## src/rtl/plic_irq_gateway.sv

```systemverilog
// ---------------------------------------------------------------------------
// plic_irq_gateway
//
// Per-source interrupt gateway sitting in front of the PLIC pending (IP) bit.
// It synchronises the raw device line, applies level or rising-edge
// semantics, and offers at most one request at a time through a valid/ready
// handshake. Once a request is taken it blocks the source until the core
// signals completion. In edge mode, edges seen while a request is
// outstanding are counted, up to MAX_PEND, so they are not lost.
//
// Ports:
//   pclk        clock
//   preset      synchronous active-high reset
//   irq_i       raw device interrupt line (asynchronous to pclk)
//   mode_i      0 = level-triggered, 1 = rising-edge-triggered
//   ready_i     core can accept a request (~IP of this source)
//   comp_i      single-cycle completion strobe for this source
//   valid_o     request to set IP
//   busy_o      request accepted, completion not yet seen
//   pend_cnt_o  number of queued edges (edge mode only, else 0)
//   ovf_o       one-cycle pulse when an edge is dropped at saturation
// ---------------------------------------------------------------------------
module plic_irq_gateway #(
  parameter int SYNC_STAGES = 2,
  parameter int MAX_PEND    = 7,
  parameter int CNT_WIDTH   = $clog2(MAX_PEND + 1)
) (
  input  logic                 pclk,
  input  logic                 preset,
  input  logic                 irq_i,
  input  logic                 mode_i,
  input  logic                 ready_i,
  input  logic                 comp_i,
  output logic                 valid_o,
  output logic                 busy_o,
  output logic [CNT_WIDTH-1:0] pend_cnt_o,
  output logic                 ovf_o
);

  localparam logic [1:0] ST_IDLE     = 2'd0;
  localparam logic [1:0] ST_REQ      = 2'd1;
  localparam logic [1:0] ST_INFLIGHT = 2'd2;

  localparam logic [CNT_WIDTH-1:0] MAX_CNT = CNT_WIDTH'(MAX_PEND);
  localparam logic [CNT_WIDTH-1:0] ONE_CNT = CNT_WIDTH'(1);

  logic [SYNC_STAGES-1:0] r_sync;
  logic                   r_sDly;
  logic                   r_mode;
  logic [CNT_WIDTH-1:0]   r_cnt;
  logic                   r_ovf;
  logic [1:0]             r_state;
  logic                   r_valid;
  logic                   r_busy;

  logic       w_s;
  logic       w_edge;
  logic       w_modeChg;
  logic       w_hs;
  logic       w_reqCond;
  logic [1:0] w_nextState;

  // Synchroniser chain for the asynchronous device line, followed by one
  // history flop. The history flop serves both as the edge detector's
  // delayed copy and as the level seen by the FSM, which gives level and
  // edge modes the same request latency (the edge only reaches the FSM
  // after it has been counted).
  always_ff @(posedge pclk) begin
    if (preset) begin
      r_sync <= '0;
      r_sDly <= 1'b0;
    end else begin
      r_sync[0] <= irq_i;
      for (int i = 1; i < SYNC_STAGES; i++) begin
        r_sync[i] <= r_sync[i-1];
      end
      r_sDly <= w_s;
    end
  end

  assign w_s       = r_sync[SYNC_STAGES-1];
  assign w_edge    = w_s & ~r_sDly;
  assign w_hs      = r_valid & ready_i;
  assign w_modeChg = (mode_i != r_mode);

  // Registered copy of the trigger mode; every other block works from it.
  always_ff @(posedge pclk) begin
    if (preset) begin
      r_mode <= 1'b0;
    end else begin
      r_mode <= mode_i;
    end
  end

  // Pending-edge counter. An edge and a handshake in the same cycle cancel
  // out, even at saturation; a lone edge at saturation is dropped and
  // flagged. The count is meaningless in level mode and is discarded
  // whenever the mode flips.
  always_ff @(posedge pclk) begin
    if (preset) begin
      r_cnt <= '0;
      r_ovf <= 1'b0;
    end else begin
      r_ovf <= 1'b0;
      if (!r_mode || w_modeChg) begin
        r_cnt <= '0;
      end else if (w_edge && !w_hs) begin
        if (r_cnt == MAX_CNT) begin
          r_ovf <= 1'b1;
        end else begin
          r_cnt <= r_cnt + ONE_CNT;
        end
      end else if (!w_edge && w_hs && (r_cnt != '0)) begin
        r_cnt <= r_cnt - ONE_CNT;
      end
    end
  end

  // Request condition while idle: the delayed level in level mode, any
  // queued edge in edge mode.
  assign w_reqCond = r_mode ? (r_cnt != '0) : r_sDly;

  // Gateway FSM. A level request may be withdrawn if the line drops before
  // the core takes it; an edge request stays up until accepted. comp_i only
  // matters while a request is in flight.
  always_comb begin
    w_nextState = r_state;
    case (r_state)
      ST_IDLE: begin
        if (w_reqCond) begin
          w_nextState = ST_REQ;
        end
      end
      ST_REQ: begin
        if (w_hs) begin
          w_nextState = ST_INFLIGHT;
        end else if (!r_mode && !r_sDly) begin
          w_nextState = ST_IDLE;
        end
      end
      ST_INFLIGHT: begin
        if (comp_i) begin
          w_nextState = ST_IDLE;
        end
      end
      default: begin
        w_nextState = ST_IDLE;
      end
    endcase
  end

  // State register plus registered decodes, so valid_o and busy_o come
  // straight from flops.
  always_ff @(posedge pclk) begin
    if (preset) begin
      r_state <= ST_IDLE;
      r_valid <= 1'b0;
      r_busy  <= 1'b0;
    end else begin
      r_state <= w_nextState;
      r_valid <= (w_nextState == ST_REQ);
      r_busy  <= (w_nextState == ST_INFLIGHT);
    end
  end

  assign valid_o    = r_valid;
  assign busy_o     = r_busy;
  assign pend_cnt_o = r_cnt;
  assign ovf_o      = r_ovf;

endmodule

```

## config.mk

```make
export PLATFORM = asap7
export DESIGN_NAME = plic_irq_gateway
export DESIGN_NICKNAME = d
export VERILOG_FILES = /design/src/rtl/plic_irq_gateway.sv
export SDC_FILE = /design/constraint.sdc
export NUM_CORES = 1
export LEC_CHECK = 0
export BUFFER_PORTS_ARGS = -buffer_cell BUFx2_ASAP7_75t_R
export CAP_MARGIN = 20
export CORE_AREA = 1 1 5.1 5.3
export CORNER = WC
export CTS_CLUSTER_DIAMETER = 50
export DETAILED_ROUTE_END_ITERATION = 6
export DIE_AREA = 0 0 6.1 6.3
export GPL_TIMING_DRIVEN = 0
export PLACE_DENSITY = 0.6
export SLEW_MARGIN = 20
export SYNTH_ARGS = -nofsm -noshare
export SYNTH_HDL_FRONTEND = slang
export SYNTH_SLANG_ARGS = --single-unit
```

## constraint.sdc

```tcl
# times in ps, capacitances in fF
create_clock -name pclk -period 663 [get_ports pclk]
set_clock_uncertainty 5 [all_clocks]
set_input_delay 99.45 -clock pclk [delete_from_list [all_inputs] [get_ports pclk]]
set_output_delay 99.45 -clock pclk [all_outputs]
set_load 5 [all_outputs]
```

After elaboration in Yosys (flattened, before gate mapping) --
Index checks and enable logic that the tools add are counted.
Operators by class: $add $sub $neg 2, eq/ne operators 7, mux-type cells 10, bitwise logic cells 4, reduce and logical (&&, ||, !) cells 15
Operators by type and width (count):
- 2-to-1 mux 3 bit | 3
- 2-to-1 mux 2 bit | 4
- one-hot mux 2 bit (3 select lines) | 1
- equality test 2 x 1 -> 1 bit, second input constant | 2
- equality test 2 bit, second input constant | 2
- logical AND 1 bit | 4
- zero test 1 bit | 4
- adder 3 x 1 -> 3 bit, second input constant | 1
- equality test 3 bit, second input constant | 1
- nonzero test 3 bit | 1
- OR reduction 3 bit | 1
- subtractor 3 x 1 -> 3 bit, second input constant | 1
- bitwise AND 1 bit | 2
- zero test 2 bit | 1
- 2-to-1 mux 1 bit | 2
- inequality test 2 bit, second input constant | 1
- inverter 1 bit | 2
- AND reduction 2 bit | 1
- nonzero test 2 bit | 1
- OR reduction 2 bit | 1
- logical OR 1 bit | 1
- inequality test 1 bit | 1
Storage, ports and cells: register bits 12, input port bits 6, word-level logic and storage cells 46

Logic depth before layout (Yosys ltp) --
Gate-level depths: netlist of the first run.
word-level depth 7, mapped depth 5, mapped depth without buffers 5

Least setup slack after synthesis of the first run --
No wires, ideal clock.
path type flip-flop to flip-flop, start reg r_valid (netlist: valid_o), end reg r_cnt[1] (netlist: pend_cnt_o[1]), setup time 27.8 ps, arrival time 301.9 ps, path slack 328.3 ps, cell stages (with the launch flop) 6, buffers on the path 0, period minus slack after synthesis 334.7 ps, cell sequence DFFHQNx1 > INVx4 > OA211x2 > AO22x2 > AND5x1 > OR2x2
On the way: longest elaborated chain between the ends 5
RTL lines:
- from (decl) | line 53 | logic r_valid;
- from (signal assigned) | line 161 | r_valid <= (w_nextState == ST_REQ);
- bitwise AND 1 bit * | line 83 | assign w_hs = r_valid & ready_i;
- zero test 1 bit / logical AND 1 bit (equally long branches) | line 107, 113
- logical AND 1 bit (on tied branches) | line 107, 113
- inequality test 2 bit (no source line) / nonzero test 2 bit (equally long branches)
- AND reduction 2 bit (no source line)
- to (signal assigned) | line 111 | r_cnt <= r_cnt + ONE_CNT;
- to (signal assigned) | line 114 | r_cnt <= r_cnt - ONE_CNT;
- to (decl) | line 50 | logic [CNT_WIDTH-1:0] r_cnt;
Mark *: on every way between the ends. The rest lies on a longest branch, timed or not. A chain may end at the register's enable or synchronous reset.

Worst setup path after layout of the first run --
start reg r_cnt[1] (netlist: pend_cnt_o[1]), end out pend_cnt_o[1]
RTL lines:
- to (decl) | line 36 | output logic [CNT_WIDTH-1:0] pend_cnt_o,
No word-level cell between the ends.

==> results of run 1 <==
layout make-up:
cell class / instances / area, um2
inverter: 13 / 0.6415
buffer: 1 / 0.07290
multi-input combinational: 27 / 2.887
sequential: 10 / 2.916
timing repair buffer: 11 / 0.8019
fill: 95 / 7.990
clock buffer: 3 / 0.2187
tap: 30 / 0.8748
sequential cells by signal (all words and copies together) (netlist names):
signal	flops
r_mode	1
r_state	1
r_sDly	1
r_sync	2
pend_cnt_o	3
valid_o	1
ovf_o	1
through the flow:
stage | setup slack, ps | power, mW | cell area, um2 | util (%) | hold WS [ps]
2_1_floorplan | 328.3 | 0.01708 | 6.517 | - | 65.20
4_1_cts | 308.9 | 0.02548 | 8.413 | 51.29 | 56.55
5_1_grt | 297.4 | 0.02611 | 8.413 | 51.29 | 56.28
6_report | 311.4 | 0.02542 | 8.413 | 51.29 | 56.22
3_5_place_dp | 299.4 | 0.01790 | 8.194 | 49.96 | 66.50
3_3_place_gp | 299.0 | 0.01790 | 8.194 | 49.96 | 66.09
where the power goes:
group	switching [mW]	total, mW	internal (mW)
sequential	0.000301	0.0147	0.0144
clock	0.00438	0.00800	0.00362
combinational	0.00129	0.00267	0.00131
worst paths after layout:
| check | end | slack (ps) | cells after the start |
|---|---|---|---|
| max reg2reg | pend_cnt_o[1] | 328 | 5 |
| min | r_state[1] | 56 | 2 |
| min reg2reg | r_sync[1] | 66 | 1 |
| max | pend_cnt_o[1] | 311 | 2 |
kinds of logic after synthesis:
| kind of cell | Yosys count | synth area share [%] |
|---|---|---|
| buffers and inverters | 14 | 10.96 |
| AOI/OAI and AO/OA | 10 | 18.34 |
| xor gates and xnor gates | 2 | 5.145 |
| and+or+nand+nor | 15 | 20.81 |
| DFF | 10 | 44.74 |
cells in the final DEF (no fill, tap or decap), types with 2 or more instances in the layout:
cell type	Yosys	final
AND2x2	2	2
AO21x1	2	2
AOI21x1	2	2
BUFx2	1	15
DFFHQNx1	10	10
INVx1	10	10
INVx2	2	2
NAND2x1	2	2
NOR2x1	3	3
OA211x2	4	4
OR3x1	4	4
critical path: stages (launching register included):
cell	delay [ps]
DFFHQNx1	106
INVx1	34
BUFx2	50
routing by layer:
layer	part of all wire, %	vias to the layer above	wire length, um	global-route usage (%)
M7	0	-	0	0
M1	-	192	-	-
M2	39	220	37	6.584
M3	43	22	41	6.021
M5	3.1	0	3	1.523
M6	0	0	0	0
M4	15	11	14	3.555
==> reports/results.tsv, run 1 <==
metric	value	unit
dpl cells	92	
worst-margin pin slew	74.98	ps
# setup viols final	0	
Post-CTS Setup Inserts	0	
largest net degree at the start of global routing	7	
post_cts resized	0	
peak supply drop	0.7269	mV
Seq/Total Area, Yosys	44.74	%
cell area power density	3021	nW/um2
FMAX	2.845	GHz
Crit. End Element	output port	
Remaining DRCs	0	
Async SR Flop Fraction	0	%
# IOs	12	
Synth Warn #	1	
starting density of the core	39.73	%
ANT nets after route	0	
GP Congestion	0.4899	
hold_sp	preset	
core box area	16.40	um2
fraction of layout cells with a size suffix above 1	41.54	%
final hold vios	0	
vias in the first global route	451	
crit path kind	reg -> out	
DRT Pass-1 Iters	2	
CP max FO	6	
H-tree depth	1	
Starting DRT DRC Count	1	
top cells by area, synth	DFFHQNx1, OA211x2, INVx1, OR3x1, NOR2x1	
Mapped Area	6.517	um2
Reg clk slew, reported paths	28	ps
Detailed Route WL	96	um
clk buf depth	2	
Sum Neg Setup Slack	0	ps
# diodes	0	
final period utilization	53.03	%
cts hold-fix bufs	0	
Max-slew headroom	76.57	%
gr ovfl total	0	
dpl hpwl	79	um
Yosys cell types	20	
CTS Buf Count	3	
via count	445	
Nets	73	
Startpoint Class	register	
Die X	6.100	um
vias per cell	4.684	
Leak	99.36	nW
Post-synth top cells	DFFHQNx1, INVx1, OA211x2, OR3x1, NOR2x1	
Syn Nets	57	
die area	38.43	um2
Root Driver	BUFx2	
minimum clock period	351.6	ps
Avg WL per Cell	1.011	um
worst-skew pair later-pin latency	57	ps
area leader, netlist	DFFHQNx1	
Worst Hold Class	in -> reg	
Arrival @ worst endpoint	247	ps
Seq cells post-synth	10	
Mapped Cells	51	
FP Rows	15	
buffers added on ports	11	
critical path data required time	559	ps
Non-Filler Instances	95	
All-Layer GR Usage	3.523	%
Yosys top cell area share	44.74	%
Slew Viols, Final	0	
Layout area overhead	29.09	%
max cap viols	0	
Synth Area per Inst	0.1278	um2
Die Height	6.300	um
ys flop type	DFFHQNx1	
unrepaired setup endpoints after global routing	no	
Worst setup startpoint	pend_cnt_o[1]	
CTS Sinks	10	
run status	completed	
first-pass GRT wire length	168	um
CTS tree	built	
r2r startpoint	r_sync[1]	
Note: power is estimated with default switching activity, not from simulation.
==> run 2, diff against run 1 <==
==> constraint.sdc (replaced) <==
# times in ps, capacitances in fF
create_clock -name pclk -period 340 [get_ports pclk]
set_clock_uncertainty 5 [all_clocks]
set_input_delay 51 -clock pclk [delete_from_list [all_inputs] [get_ports pclk]]
set_output_delay 51 -clock pclk [all_outputs]
set_load 5 [all_outputs]
==> run 2 against run 1 <==
  * Via count up 1.3%
  * Utilization grew 0.89 points
  * Sequential share of layout area shrank 0.59 points
  * Critical endpoint is now pend_cnt_o[1]
  * Largest cell class unchanged
  * Highest routed layer unchanged
  * Count of clock-buffer cells in the layout unchanged
  * Critical path depth is 3 higher
  * Sequential cell count did not move
  * Sequential power grew 95%
  * Combinational power is 100% higher
==> reports/results.tsv, run 2 (same netlist as run 1, synthesis figures left out) <==
metric	value	unit	change
Starting DRT DRC Count	2		+1
final period utilization	97.27	%	
Final Worst Setup Slack	9.283	ps	-302.2 ps
buffers added on ports	11		unchanged
unrepaired setup endpoints after global routing	no		
hold path depth	2		unchanged
ANT nets after route	0		unchanged
peak supply drop	1.403	mV	+93%
cell area after layout	8.558	um2	+1.7%
CP max stage cell	DFFHQNx1		
Sum Neg Setup Slack	0	ps	unchanged
Leak	101.8	nW	+2.5%
Net Sw Power	11.50	uW	+93%
worst reg2reg endpoint	pend_cnt_o[1]		
Avg WL per Cell	0.9897	um	-2.1%
Post-CTS Setup Inserts	0		unchanged
H-tree depth	1		unchanged
dpl hpwl	79	um	unchanged
final hold vios	0		unchanged
Detailed Route WL	96	um	unchanged
crit path kind	reg -> reg		
Max-slew headroom	76.59	%	about the same
critical path data required time	374	ps	-184 ps
cell area power density	5786	nW/um2	+92%
GP Congestion	0.4899		unchanged
placed cell area	8.194	um2	unchanged
r2r startpoint	r_sync[1]		
highest-count cells in the layout ignoring fill and taps	BUFx2, INVx1, DFFHQNx1, OA211x2, OR3x1		
max cap viols	0		unchanged
# IOs	12		unchanged
minimum clock period	330.7	ps	
crit-path cells	INVx1, OA211x2, XNOR2x2, AND5x1, OR2x2		
Crit. End Element	register		
Layout area overhead	31.33	%	
R2R Setup Slk	9	ps	-318 ps
die area	38.43	um2	unchanged
gr ovfl total	0		unchanged
Setup WS pre-CTS	2.667	ps	-296.7 ps
Startpoint Class	register		
Root Driver	BUFx2		
post_cts resized	0		unchanged
# setup viols final	0		unchanged
CP peak stage delay	89	ps	-17 ps
core box area	16.40	um2	unchanged
worst reg-to-reg path cell count	5		unchanged
FMAX	3.024	GHz	
All-Layer GR Usage	3.523	%	unchanged
CTS tree	built		
P_int	37.91	uW	+96%
Reg clk slew, reported paths	27	ps	about the same
vias in the first global route	451		unchanged
Nets	75		+2.7%
clock network power share	31.1	%	-0.4 points
via count	451		+1.3%
commonest non-fill, non-tap cell in the layout	BUFx2		
worst-skew pair later-pin latency	56	ps	about the same
Worst Hold Class	in -> reg		
Remaining DRCs	0		unchanged
fraction of layout cells with a size suffix above 1	43.28	%	+1.7 points
cts hold-fix bufs	0		unchanged
clk buf depth	2		unchanged
hold path endpoint	r_state[1]		
FP Rows	15		unchanged
Logic pwr share	11.0	%	+0.5 points
worst-margin pin slew	74.92	ps	-0.05806 ps
DRT Pass-1 Iters	2		unchanged
Die Height	6.300	um	unchanged
CTS Buf Count	3		unchanged
max reg flops	3		unchanged
largest net degree at the start of global routing	7		unchanged
vias per cell	4.649		-0.74%
Slew Viols, Final	0		unchanged
# diodes	0		unchanged
CP max FO	3		-3
sequential power share	57.9	%	about the same
starting density of the core	39.73	%	unchanged
CTS Sinks	10		unchanged
Switching Fraction	23.23	%	-0.27 points
run status	completed		
first-pass GRT wire length	168	um	unchanged
Arrival @ worst endpoint	365	ps	+118 ps
hold_sp	preset		
Die X	6.100	um	unchanged
-- run 2: cell types whose count changed in the layout (fill, tap and decap cells not counted), sizes merged --
cell	delta
BUF	+2
-- run 2: layout make-up --
cell class	instances	area, um2
Buffer	1	0.07290
Clock buffer	3	0.2187
Fill cell	95	7.844
Inverter	13	0.6415
Multi-Input combinational cell	27	2.887
Sequential cell	10	2.916
Tap cell	30	0.8748
Timing Repair Buffer	13	0.9477
-- run 2: through the flow --
stage | cells | hold WS (ps) | util [%] | total power, mW
4_1_cts | 95 | 8.102 | 51.29 | 0.04959
2_1_floorplan | 51 | 37.32 | - | 0.03323
6_report | 97 | 8.527 | 52.18 | 0.04952
3_3_place_gp | 92 | 66.09 | 49.96 | 0.03482
5_1_grt | 97 | 7.826 | 52.18 | 0.05107
3_5_place_dp | 92 | 66.50 | 49.96 | 0.03481
-- run 2: per-layer routing --
metal	part of all wire, %	up-vias	track usage (%)	routed length (um)
M2	36	218	6.584	35
M5	3.1	0	1.523	3
M6	0	0	0	0
M1	-	196	-	-
M4	16	7	3.555	15
M3	43	30	6.021	41
M7	0	-	0	0
-- run 2: power by group through the flow --
stage	Combinational (mW)	Sequential [mW]	Clock (mW)
2_1_floorplan	0.00362	0.0296	0
3_3_place_gp	0.00514	0.0297	0
3_5_place_dp	0.00513	0.0297	0
4_1_cts	0.00516	0.0287	0.0157
5_1_grt	0.00567	0.0287	0.0167
6_report	0.00544	0.0287	0.0154
-- run 2: how the worst max path moves through the flow --
stage	startpoint	end	cells after the start
after global placement	r_sync[1]	pend_cnt_o[1]	5
after detailed placement	r_sync[1]	pend_cnt_o[1]	5
after CTS	r_sync[1]	pend_cnt_o[1]	5
after floorplan	valid_o	pend_cnt_o[1]	5
after global routing	r_sync[1]	pend_cnt_o[1]	5
final	r_sync[1]	pend_cnt_o[1]	5
-- run 2: worst max-delay path: cells and delay by family (launching register included) --
family / cells / cell delay [ps]
compound gates: 1 / 64
flops: 1 / 89
xor+xnor: 1 / 50
simple gates: 2 / 90
buf+inv: 1 / 16
==> run 3, diff against run 2 <==
--- a/config.mk
+++ b/config.mk
@@ -5,7 +5,8 @@
 export SDC_FILE = /design/constraint.sdc
 export NUM_CORES = 1
 export LEC_CHECK = 0
-export BUFFER_PORTS_ARGS = -buffer_cell BUFx2_ASAP7_75t_R
+export ABC_AREA = 0
+export BUFFER_PORTS_ARGS = -buffer_cell BUFx4_ASAP7_75t_R
 export CAP_MARGIN = 20
 export CORE_AREA = 1 1 5.1 5.3
 export CORNER = WC
==> run 3 against run 2 <==
  * Wire length up 15%
  * Highest routed layer unchanged
  * Final cell count rose by 2.1%
  * Sequential power about the same
  * Utilization rose by 3.1 points
  * Total power increased by 13%
  * Critical path depth decreased by 1
  * Clock power increased by 39%
  * First-iteration DRC count grew to 8.5 times the previous value
  * Register-to-register slack got worse by 7 ps
  * Setup slack worse by 6.7 ps
==> reports/results.tsv, run 3 (same netlist as run 1, synthesis figures left out) <==
metric	value	unit	change
Die Height	6.300	um	unchanged
R2R Setup Slk	3	ps	-7 ps
FP Rows	15		unchanged
buffers added on ports	11		unchanged
Detailed Route WL	110	um	+15%
Startpoint Class	register		
Nets	76		+1.3%
Arrival @ worst endpoint	378	ps	+13 ps
final hold vios	0		unchanged
# IOs	12		unchanged
PnR Total Power	56.19	uW	+13%
vias in the first global route	490		+8.6%
hold path depth	2		unchanged
Worst setup startpoint	valid_o		
Bufs and invs on worst path	0		-1
All-Layer GR Usage	4.060	%	+0.54 points
cts hold-fix bufs	0		unchanged
Worst Hold Class	in -> reg		
highest-count cells in the layout ignoring fill and taps	BUFx4, INVx1, DFFHQNx1, BUFx2		
Root Driver	BUFx2		
Sum Neg Setup Slack	0	ps	unchanged
Remaining DRCs	0		unchanged
starting density of the core	39.73	%	unchanged
dpl hpwl	87.40	um	+11%
# setup viols final	0		unchanged
core box area	16.40	um2	unchanged
Avg WL per Cell	1.111	um	+12%
CTS Sinks	10		unchanged
Crit. End Element	register		
Non-Filler Instances	99		+2.1%
CP max FO	4		+1
crit-path cells	OA211x2, XNOR2x2, AND5x1, OR2x2		
Starting DRT DRC Count	17		+15
minimum clock period	337.4	ps	+6.687 ps
via count	462		+2.4%
H-tree depth	1		unchanged
Final Worst Setup Slack	2.596	ps	-6.687 ps
dpl cells	92		unchanged
hold path endpoint	r_state[1]		
critical path data required time	381	ps	+7 ps
worst-skew pair later-pin latency	59	ps	+3 ps
Slew Viols, Final	0		unchanged
unrepaired setup endpoints after global routing	yes		
DRT Pass-1 Iters	3		+1
Leak	120.0	nW	+18%
Die X	6.100	um	unchanged
ANT nets after route	0		unchanged
Max-slew headroom	75.68	%	-0.91 points
worst reg2reg endpoint	pend_cnt_o[1]		
run status	completed		
Reg clk slew, reported paths	33	ps	+6 ps
FMAX	2.964	GHz	-2.0%
cell area power density	6196	nW/um2	+7.1%
vias per cell	4.667		+0.37%
crit path kind	reg -> reg		
first-pass GRT wire length	188	um	+12%
gr ovfl total	0		unchanged
Setup WS pre-CTS	2.284	ps	-0.3831 ps
fraction of layout cells with a size suffix above 1	44.93	%	+1.6 points
hold_sp	preset		
final period utilization	99.24	%	+2.0 points
GP Congestion	0.4863		-0.73%
max reg flops	3		unchanged
Layout area overhead	39.16	%	
peak supply drop	1.326	mV	-5.5%
CTS Buf Count	3		unchanged
clk buf depth	2		unchanged
max cap viols	0		unchanged
CP peak stage delay	108	ps	+19 ps
worst-margin pin slew	77.84	ps	+2.915 ps
hold_ws	6.223	ps	-2.304 ps
commonest non-fill, non-tap cell in the layout	BUFx4		
r2r startpoint	valid_o		
Worst path depth	4		-1
CTS tree	built		
CP max stage cell	DFFHQNx1		
# diodes	0		unchanged
largest net degree at the start of global routing	7		unchanged
worst reg-to-reg path cell count	4		-1
die area	38.43	um2	unchanged
CP delay by family, top	flip-flops		
## run 3: cell types whose count changed in the layout (fill, tap and decap cells not counted)
cell / change
BUFx4f: +1
BUFx4: +11
BUFx2: -10
## run 3: how the worst max path moves through the flow
stage	slack, ps	endpoint
2_1_floorplan	5	pend_cnt_o[1]
5_1_grt	-2	pend_cnt_o[1]
3_5_place_dp	2	pend_cnt_o[1]
3_3_place_gp	2	pend_cnt_o[1]
6_report	3	pend_cnt_o[1]
4_1_cts	0.2	pend_cnt_o[1]
## run 3: layout make-up
class | count | area [um2]
plain buffers | 1 | 0.07290
clock buffers | 4 | 0.3353
fillers | 103 | 7.334
inverters | 13 | 0.6415
multi-input cells | 27 | 2.887
flip-flops and latches | 10 | 2.916
well taps | 30 | 0.8748
repair buffers | 14 | 1.341
## run 3: power breakdown
group	leakage [nW]	switching, mW	internal, mW
clock	4.71	0.0102	0.0112
sequential	26.3	0.000577	0.0280
combinational	89.0	0.00268	0.00340
total	120	0.0134	0.0426
## run 3: routing by layer
layer | vias to the layer above | wire, um | global-route usage [%]
M1 | 198 | - | -
M2 | 235 | 41 | 7.282
M3 | 21 | 47 | 6.916
M4 | 8 | 12 | 2.982
M5 | 0 | 7 | 3.156
M6 | 0 | 0 | 0
M7 | - | 0 | 0
## run 3: what timing repair did
| action | in CTS | in global routing |
|---|---|---|
| setup buffers | 0 | 3 |
| endpoints found under the setup margin | 0 | 1 |
| hold endpoints to repair | 0 | 0 |
| gates resized for setup | 0 | 0 |
## run 3: stage by stage
stage / cell area, um2 / utilization, %
after global routing: 9.069 / 55.29
after floorplan: 6.517 / -
after CTS: 8.850 / 53.96
final: 9.069 / 55.29
after global placement: 8.515 / 51.91
after detailed placement: 8.515 / 51.91
